$ cat src/rtl/quantizer_block.sv
// Five-stage FP32 -> signed integer level quantizer: x * inv_scale, rounded to
// nearest-even and saturated to +/-(2^(LEVEL_BITS-1)-1). Any stall freezes the whole pipe.
module quantizer_block #(
  parameter int unsigned LEVEL_BITS  = 16,
  parameter logic [31:0] W_INV_SCALE = 32'h442AAAAB,
  parameter logic [31:0] A_INV_SCALE = 32'h48CCCCCD
) (
  input  logic        clk,
  input  logic        rst,
  input  logic        in_valid,
  output logic        in_ready,
  input  logic [31:0] value_fp,
  input  logic        is_weight,
  output logic        out_valid,
  input  logic        out_ready,
  output logic [31:0] level_int_reg,
  output logic        ovfl_reg,
  output logic        unfl_reg,
  output logic        excp_reg
);
  localparam int unsigned MANT_W = 24;
  localparam int unsigned PROD_W = 48;
  localparam int unsigned INT_W  = 32;
  localparam int unsigned EXP_W  = 10;
  localparam int unsigned SH_W   = 6;
  localparam logic [INT_W:0] MAX_MAG = (33'd1 << (LEVEL_BITS - 1)) - 33'd1;

  typedef enum logic [1:0] {CLS_ZERO, CLS_NORM, CLS_INF, CLS_NAN} cls_e;

  logic advance;

  logic                    s1_v_q, s1_v_d, s1_sign_q, s1_sign_d, s1_w_q, s1_w_d;
  cls_e                    s1_cls_q, s1_cls_d;
  logic [7:0]              s1_exp_q, s1_exp_d;
  logic [MANT_W-1:0]       s1_mant_q, s1_mant_d;

  logic                    s2_v_q, s2_v_d, s2_sign_q, s2_sign_d;
  cls_e                    s2_cls_q, s2_cls_d;
  logic signed [EXP_W-1:0] s2_e_q, s2_e_d;
  logic [PROD_W-1:0]       s2_prod_q, s2_prod_d;
  logic [7:0]              s2_sexp;
  logic [MANT_W-1:0]       s2_smant;

  logic                    s3_v_q, s3_v_d, s3_sign_q, s3_sign_d;
  cls_e                    s3_cls_q, s3_cls_d;
  logic [INT_W-1:0]        s3_int_q, s3_int_d;
  logic                    s3_guard_q, s3_guard_d, s3_sticky_q, s3_sticky_d, s3_povf_q, s3_povf_d;
  logic signed [EXP_W-1:0] s3_r;
  logic [SH_W-1:0]         s3_sh;
  logic [PROD_W-1:0]       s3_full;

  logic                    s4_v_q, s4_v_d, s4_sign_q, s4_sign_d, s4_povf_q, s4_povf_d;
  cls_e                    s4_cls_q, s4_cls_d;
  logic [INT_W:0]          s4_mag_q, s4_mag_d;

  logic                    out_valid_q, out_valid_d;
  logic [INT_W-1:0]        level_q, level_d, sat_mag;
  logic                    ovfl_q, ovfl_d, unfl_q, unfl_d, excp_q, excp_d;

  assign advance       = !(out_valid_q && !out_ready);
  assign in_ready      = advance;
  assign out_valid     = out_valid_q;
  assign level_int_reg = level_q;
  assign ovfl_reg      = ovfl_q;
  assign unfl_reg      = unfl_q;
  assign excp_reg      = excp_q;

  // S1: unpack and classify; denormals flush to zero
  always_comb begin
    s1_v_d    = s1_v_q;
    s1_sign_d = s1_sign_q;
    s1_w_d    = s1_w_q;
    s1_cls_d  = s1_cls_q;
    s1_exp_d  = s1_exp_q;
    s1_mant_d = s1_mant_q;
    if (advance) begin
      s1_v_d = in_valid;
      if (in_valid) begin
        s1_sign_d = value_fp[31];
        s1_w_d    = is_weight;
        s1_exp_d  = value_fp[30:23];
        s1_mant_d = {1'b1, value_fp[22:0]};
        if (value_fp[30:23] == 8'h00)      s1_cls_d = CLS_ZERO;
        else if (value_fp[30:23] != 8'hFF) s1_cls_d = CLS_NORM;
        else if (value_fp[22:0] == '0)     s1_cls_d = CLS_INF;
        else                               s1_cls_d = CLS_NAN;
      end
    end
  end

  // S2: full-width mantissa product and unbiased combined exponent
  always_comb begin
    s2_sexp   = s1_w_q ? W_INV_SCALE[30:23] : A_INV_SCALE[30:23];
    s2_smant  = {1'b1, s1_w_q ? W_INV_SCALE[22:0] : A_INV_SCALE[22:0]};
    s2_v_d    = s2_v_q;
    s2_sign_d = s2_sign_q;
    s2_cls_d  = s2_cls_q;
    s2_e_d    = s2_e_q;
    s2_prod_d = s2_prod_q;
    if (advance) begin
      s2_v_d = s1_v_q;
      if (s1_v_q) begin
        s2_sign_d = s1_sign_q;
        s2_cls_d  = s1_cls_q;
        s2_e_d    = $signed({2'b00, s1_exp_q}) + $signed({2'b00, s2_sexp}) - 10'sd254;
        s2_prod_d = PROD_W'(s1_mant_q) * PROD_W'(s2_smant);
      end
    end
  end

  // S3: product binary point sits at bit 46, so the right shift is 46 - e
  always_comb begin
    s3_r        = 10'sd46 - s2_e_q;
    s3_sh       = SH_W'(s3_r);
    s3_full     = '0;
    s3_v_d      = s3_v_q;
    s3_sign_d   = s3_sign_q;
    s3_cls_d    = s3_cls_q;
    s3_int_d    = s3_int_q;
    s3_guard_d  = s3_guard_q;
    s3_sticky_d = s3_sticky_q;
    s3_povf_d   = s3_povf_q;
    if (advance) begin
      s3_v_d = s2_v_q;
      if (s2_v_q) begin
        s3_sign_d   = s2_sign_q;
        s3_cls_d    = s2_cls_q;
        s3_int_d    = '0;
        s3_guard_d  = 1'b0;
        s3_sticky_d = 1'b0;
        s3_povf_d   = 1'b0;
        if (s3_r < 10'sd0) begin
          s3_povf_d = 1'b1;
        end else if (s3_r > 10'sd48) begin
          s3_sticky_d = |s2_prod_q;
        end else begin
          s3_full   = s2_prod_q >> s3_sh;
          s3_povf_d = |s3_full[PROD_W-1:INT_W];
          s3_int_d  = s3_full[INT_W-1:0];
          if (s3_sh != '0) begin
            s3_guard_d  = s2_prod_q[s3_sh - SH_W'(1)];
            s3_sticky_d = |(s2_prod_q & ((PROD_W'(1) << (s3_sh - SH_W'(1))) - PROD_W'(1)));
          end
        end
      end
    end
  end

  // S4: round half to even; the extra bit catches the carry out of 32 bits
  always_comb begin
    s4_v_d    = s4_v_q;
    s4_sign_d = s4_sign_q;
    s4_cls_d  = s4_cls_q;
    s4_mag_d  = s4_mag_q;
    s4_povf_d = s4_povf_q;
    if (advance) begin
      s4_v_d = s3_v_q;
      if (s3_v_q) begin
        s4_sign_d = s3_sign_q;
        s4_cls_d  = s3_cls_q;
        s4_povf_d = s3_povf_q;
        s4_mag_d  = {1'b0, s3_int_q} + (INT_W + 1)'(s3_guard_q & (s3_sticky_q | s3_int_q[0]));
      end
    end
  end

  // S5: saturate, apply sign and flags; data and flags change only with a new result
  always_comb begin
    sat_mag     = '0;
    out_valid_d = out_valid_q;
    level_d     = level_q;
    ovfl_d      = ovfl_q;
    unfl_d      = unfl_q;
    excp_d      = excp_q;
    if (advance) begin
      out_valid_d = s4_v_q;
      if (s4_v_q) begin
        ovfl_d = 1'b0;
        unfl_d = 1'b0;
        excp_d = 1'b0;
        case (s4_cls_q)
          CLS_NAN: excp_d = 1'b1;
          CLS_INF: begin
            excp_d  = 1'b1;
            sat_mag = MAX_MAG[INT_W-1:0];
          end
          CLS_NORM: begin
            if (s4_povf_q || (s4_mag_q > MAX_MAG)) begin
              ovfl_d  = 1'b1;
              sat_mag = MAX_MAG[INT_W-1:0];
            end else begin
              sat_mag = s4_mag_q[INT_W-1:0];
              unfl_d  = (s4_mag_q == '0);
            end
          end
          default: sat_mag = '0;
        endcase
        level_d = s4_sign_q ? (INT_W'(0) - sat_mag) : sat_mag;
      end
    end
  end

  always_ff @(posedge clk) begin
    if (!rst) begin
      s1_v_q <= 1'b0; s1_sign_q <= 1'b0; s1_w_q <= 1'b0; s1_cls_q <= CLS_ZERO;
      s1_exp_q <= '0; s1_mant_q <= '0;
      s2_v_q <= 1'b0; s2_sign_q <= 1'b0; s2_cls_q <= CLS_ZERO; s2_e_q <= '0; s2_prod_q <= '0;
      s3_v_q <= 1'b0; s3_sign_q <= 1'b0; s3_cls_q <= CLS_ZERO; s3_int_q <= '0;
      s3_guard_q <= 1'b0; s3_sticky_q <= 1'b0; s3_povf_q <= 1'b0;
      s4_v_q <= 1'b0; s4_sign_q <= 1'b0; s4_cls_q <= CLS_ZERO; s4_mag_q <= '0; s4_povf_q <= 1'b0;
      out_valid_q <= 1'b0; level_q <= '0; ovfl_q <= 1'b0; unfl_q <= 1'b0; excp_q <= 1'b0;
    end else begin
      s1_v_q <= s1_v_d; s1_sign_q <= s1_sign_d; s1_w_q <= s1_w_d; s1_cls_q <= s1_cls_d;
      s1_exp_q <= s1_exp_d; s1_mant_q <= s1_mant_d;
      s2_v_q <= s2_v_d; s2_sign_q <= s2_sign_d; s2_cls_q <= s2_cls_d; s2_e_q <= s2_e_d;
      s2_prod_q <= s2_prod_d;
      s3_v_q <= s3_v_d; s3_sign_q <= s3_sign_d; s3_cls_q <= s3_cls_d; s3_int_q <= s3_int_d;
      s3_guard_q <= s3_guard_d; s3_sticky_q <= s3_sticky_d; s3_povf_q <= s3_povf_d;
      s4_v_q <= s4_v_d; s4_sign_q <= s4_sign_d; s4_cls_q <= s4_cls_d; s4_mag_q <= s4_mag_d;
      s4_povf_q <= s4_povf_d;
      out_valid_q <= out_valid_d; level_q <= level_d; ovfl_q <= ovfl_d; unfl_q <= unfl_d;
      excp_q <= excp_d;
    end
  end
endmodule

$ cat config.mk
export PLATFORM = asap7
export DESIGN_NAME = quantizer_block
export DESIGN_NICKNAME = d
export VERILOG_FILES = /design/src/rtl/quantizer_block.sv
export SDC_FILE = /design/constraint.sdc
export NUM_CORES = 2
export LEC_CHECK = 0
export ABC_AREA = 1
export BUFFER_PORTS_ARGS = -buffer_cell BUFx2_ASAP7_75t_R
export CAP_MARGIN = 20
export CORE_AREA = 1 1 28.8 29
export CORNER = BC
export DETAILED_ROUTE_END_ITERATION = 8
export DIE_AREA = 0 0 29.8 30
export PLACE_DENSITY_LB_ADDON = 0.1
export SLEW_MARGIN = 20
export SYNTH_ARGS = -nofsm -noshare
export SYNTH_HDL_FRONTEND = slang
export SYNTH_SLANG_ARGS = --single-unit
$ cat constraint.sdc
# times in ps, capacitances in fF
create_clock -name clk -period 1200 [get_ports clk]
set_input_delay 240 -clock clk [delete_from_list [all_inputs] [get_ports clk]]
set_output_delay 240 -clock clk [all_outputs]
set_load 2 [all_outputs]
==> results.ini <==
[outcome]
status = completed

[logic_synthesis]
synth_area_sq_um = 382.2
synth-simple-area-share_pct = 22.24
async_flop_share_pct = 0
synth-seq-cells = 195
syn_area_per_cell_sq_um = 0.1112
synth_common_cells = INVx1, AO21x1, NOR2x1, XOR2x2, AND2x2
synthAdderAreaFrac_pct = 13.06
synth-main-ff-cell = DFFHQNx1
synth_comb_area_leader = compound AO/OA/AOI/OAI gates
synth_largest_area_cell = DFFHQNx1
syn_inst = 3437
yosys-top-cells-area = DFFHQNx1, FAx1, XOR2x2, AO21x1, NOR2x1
synth-compound-area-share_pct = 24.72
yosysMostFrequentCell = INVx1
ys_seq_area_share_pct = 14.88
synth_xor_xnor_area_share_pct = 14.92
synth_nets = 3707
yosysWarnings = 1
netlist.area_leader.share_pct = 14.88
ys_types = 44

[critical_path]
critPathTopFamily = adder cells
ff2ff_path_depth = 24
cp.depth = 24
crit_path_end = s2_prod_q[38]
cp_max_fo = 38
path_buf_inv = 2
end_kind = register
cp.arrival_ps = 861
startpoint_type = register
cp.required_ps = 1248
cp-startpoint = s1_w_q
cp_slowest_cell = FAx1
rrSetupSlack_ps = 386
cp_common_cell = AOI21x1
cp_slowest_stage_delay_ps = 100
crit_chain = NOR2x1 -> AO21x1 -> XOR2x2 -> FAx1 -> INVx1 -> OAI21x1 -> AOI21x1 -> FAx1 -> XOR2x2 -> FAx1 -> INVx1 -> NAND2x1 -> NAND2x1 -> NAND3x1 -> NOR2x1 -> OAI21x1 -> NAND2x1 -> AOI21x1 -> OAI21x1 -> AOI21x1 -> OAI21x1 -> AOI21x1 -> XOR2x2 -> AOI21x1
r2r_end = s2_prod_q[38]
worstReg2RegStart = s1_w_q
worstSetupPathType = reg2reg

[finish]
final_util_pct = 51.19
top_regs = s2_prod_q: 48 flops, s4_mag_q: 33 flops, s3_int_q: 32 flops
drive_above_1_share_pct = 31.99
largest_reg_flops = 48
syn2layout_area_growth_pct = 3.392
nFillCells = 4301
fin_area_sq_um = 395.1
n_antenna_cell = 0
nets = 3658
largest_register = s2_prod_q

[sta]
slew_headroom_pct = 28.83
final-hold-violation-count = 0
fin_crit_sh_pct = 67.80
fin_worst_skew_ps = 11.14
finalSetupViolations = 0
tightest_slew_ps = 227.8
tns_ps = 0
fmax_ghz = 1.229
setup_ws_ps = 386.4
rsz0062_at_grt = false
min_period_ps = 813.6
drv_slew = 0

[power_and_ir_drop]
p_leak_nw = 284.6
pwr-share-comb_pct = 83.9
power.switching_mw = 1.827
switching_share_pct = 47.26
powerDensity_nw_per_um2 = 9780
pwr-share-seq_pct = 8.3
ir_drop_v = 0.005736
intPower_mw = 2.038
p_clk_share_pct = 7.8
totalPowerFinal_mw = 3.864

[global_routing]
grt_pass1_wl_mm = 14.02
grt_max_degree = 133
track_usage_pct = 12.34
first_global_vias = 25790
gr-total-overflow = 0

[drt]
drt_pass1_iterations = 6
drt-total-wl_mm = 9.125
drc = 0
ant_nets = 0
dr_total_vias = 27160
drt-wirelength-per-cell_um = 2.494
viasPerCell = 7.422
drtIter0Drc = 517

[place]
dp_hpwl_mm = 7.728
port_buffers = 73
place_ws_ps = 394.6
gp_congestion = 0.6508
dpl_cell_area_sq_um = 384.3

[clocking]
clk_pin_slew_ps = 13
htree_levels = 4
cts_setup_buffers = 0
clock_latency_ps = 67
cts_buffer_depth = 2
cts_tree = built
cts.repair.resized = 0
numCtsBuffers = 17
cts_root_buf = BUFx8
cts_hold_buf = 0
clock_sinks = 195

[floorplanning]
dieArea_sq_um = 894.0
num_rows = 103
core-area_sq_um = 771.9
io_pins = 74
initial_core_util_pct = 49.51
die_w_um = 29.80
die_y_um = 30

[min_path]
hold_class = reg2reg

[flow_run]
cap_violations = 0

[area by class of cell]
type,instances,area [sq um],area share (%)
clock buffer,20,6.415,1.624
sequential,195,56.89,14.40
inverter,618,27.28,6.904
timing repair buffer,86,6.955,1.760
clock inverter,12,3.587,0.9077
multi-input combinational,2470,286.5,72.50
tap,258,7.523,1.904
[worst register-to-register path, stage by stage (launching register included)]
cell      delay [ps]
DFFHQNx2          95
NOR2x1            68
AO21x1            28
XOR2x2            28
FAx1             100
INVx1             51
OAI21x1           22
AOI21x1           23
FAx1              51
XOR2x2            34
FAx1              72
INVx1             31
NAND2x1           20
NAND2x1           13
NAND3x1           12
NOR2x1            15
OAI21x1           15
NAND2x1           13
AOI21x1           15
OAI21x1           13
AOI21x1           21
OAI21x1           18
AOI21x1           12
XOR2x2            21
AOI21x1            8
[routing by layer]
metal / global-route usage (%) / share of wire (%) / wire, um
M2: 25.81 / 35 / 3226
M3: 29.26 / 57 / 5161
M4: 1.797 / 5.7 / 523
M5: 2.182 / 2.3 / 209
M6: 0 / 0.044 / 4
M7: 0 / 0 / 0
[placed cells by master, fill, tap and decap left out, types with 36 or more instances in the layout]
cell,Yosys,routed
AND2x2,287,287
OAI21x1,55,55
OA21x2,250,250
AO21x1,385,385
INVx1,611,609
AND3x1,99,99
NAND2x1,99,99
XOR2x2,293,293
BUFx2,146,73
DFFHQNx1,195,193
NOR2x1,363,362
AOI21x1,141,141
FAx1,233,233
OA211x2,36,36
XNOR2x2,56,56
[logic make-up after synthesis]
logic type,count (synthesis)
AND/OR/NAND/NOR,938
XOR/XNOR,355
buffers and inverters,772
AO/OA/AOI/OAI,926
flip-flops,195
adder cells (fa/ha/maj),251
[metrics by stage]
stage          std cells  hold slack (ps)
4_1_cts             3655            35.73
2_1_floorplan       3437            34.31
5_1_grt             3659            37.00
6_report            3659            36.03
3_3_place_gp        3623            35.32
3_5_place_dp        3623            35.53
[how the worst min path moves through the flow]
stage | start | end | slack (ps) | cells after the start
finish | s3_cls_q[0] | s3_cls_q[0] | 36 | 1
detailed placement | s3_cls_q[0] | s3_cls_q[0] | 36 | 1
CTS | s3_cls_q[0] | s3_cls_q[0] | 36 | 1
floorplan | s3_cls_q[0] | s3_cls_q[0] | 34 | 1
global placement | s3_cls_q[0] | s3_cls_q[0] | 35 | 1
global route | s3_cls_q[0] | s3_cls_q[0] | 37 | 1
[power by group through the flow]
stage	clock network, mW	logic [mW]	registers, mW
3_3_place_gp	0	3.23	0.330
6_report	0.302	3.24	0.322
3_5_place_dp	0	3.25	0.330
5_1_grt	0.312	3.38	0.323
2_1_floorplan	0	2.99	0.316
4_1_cts	0.304	3.25	0.322
(Power assumes the default switching activity.)
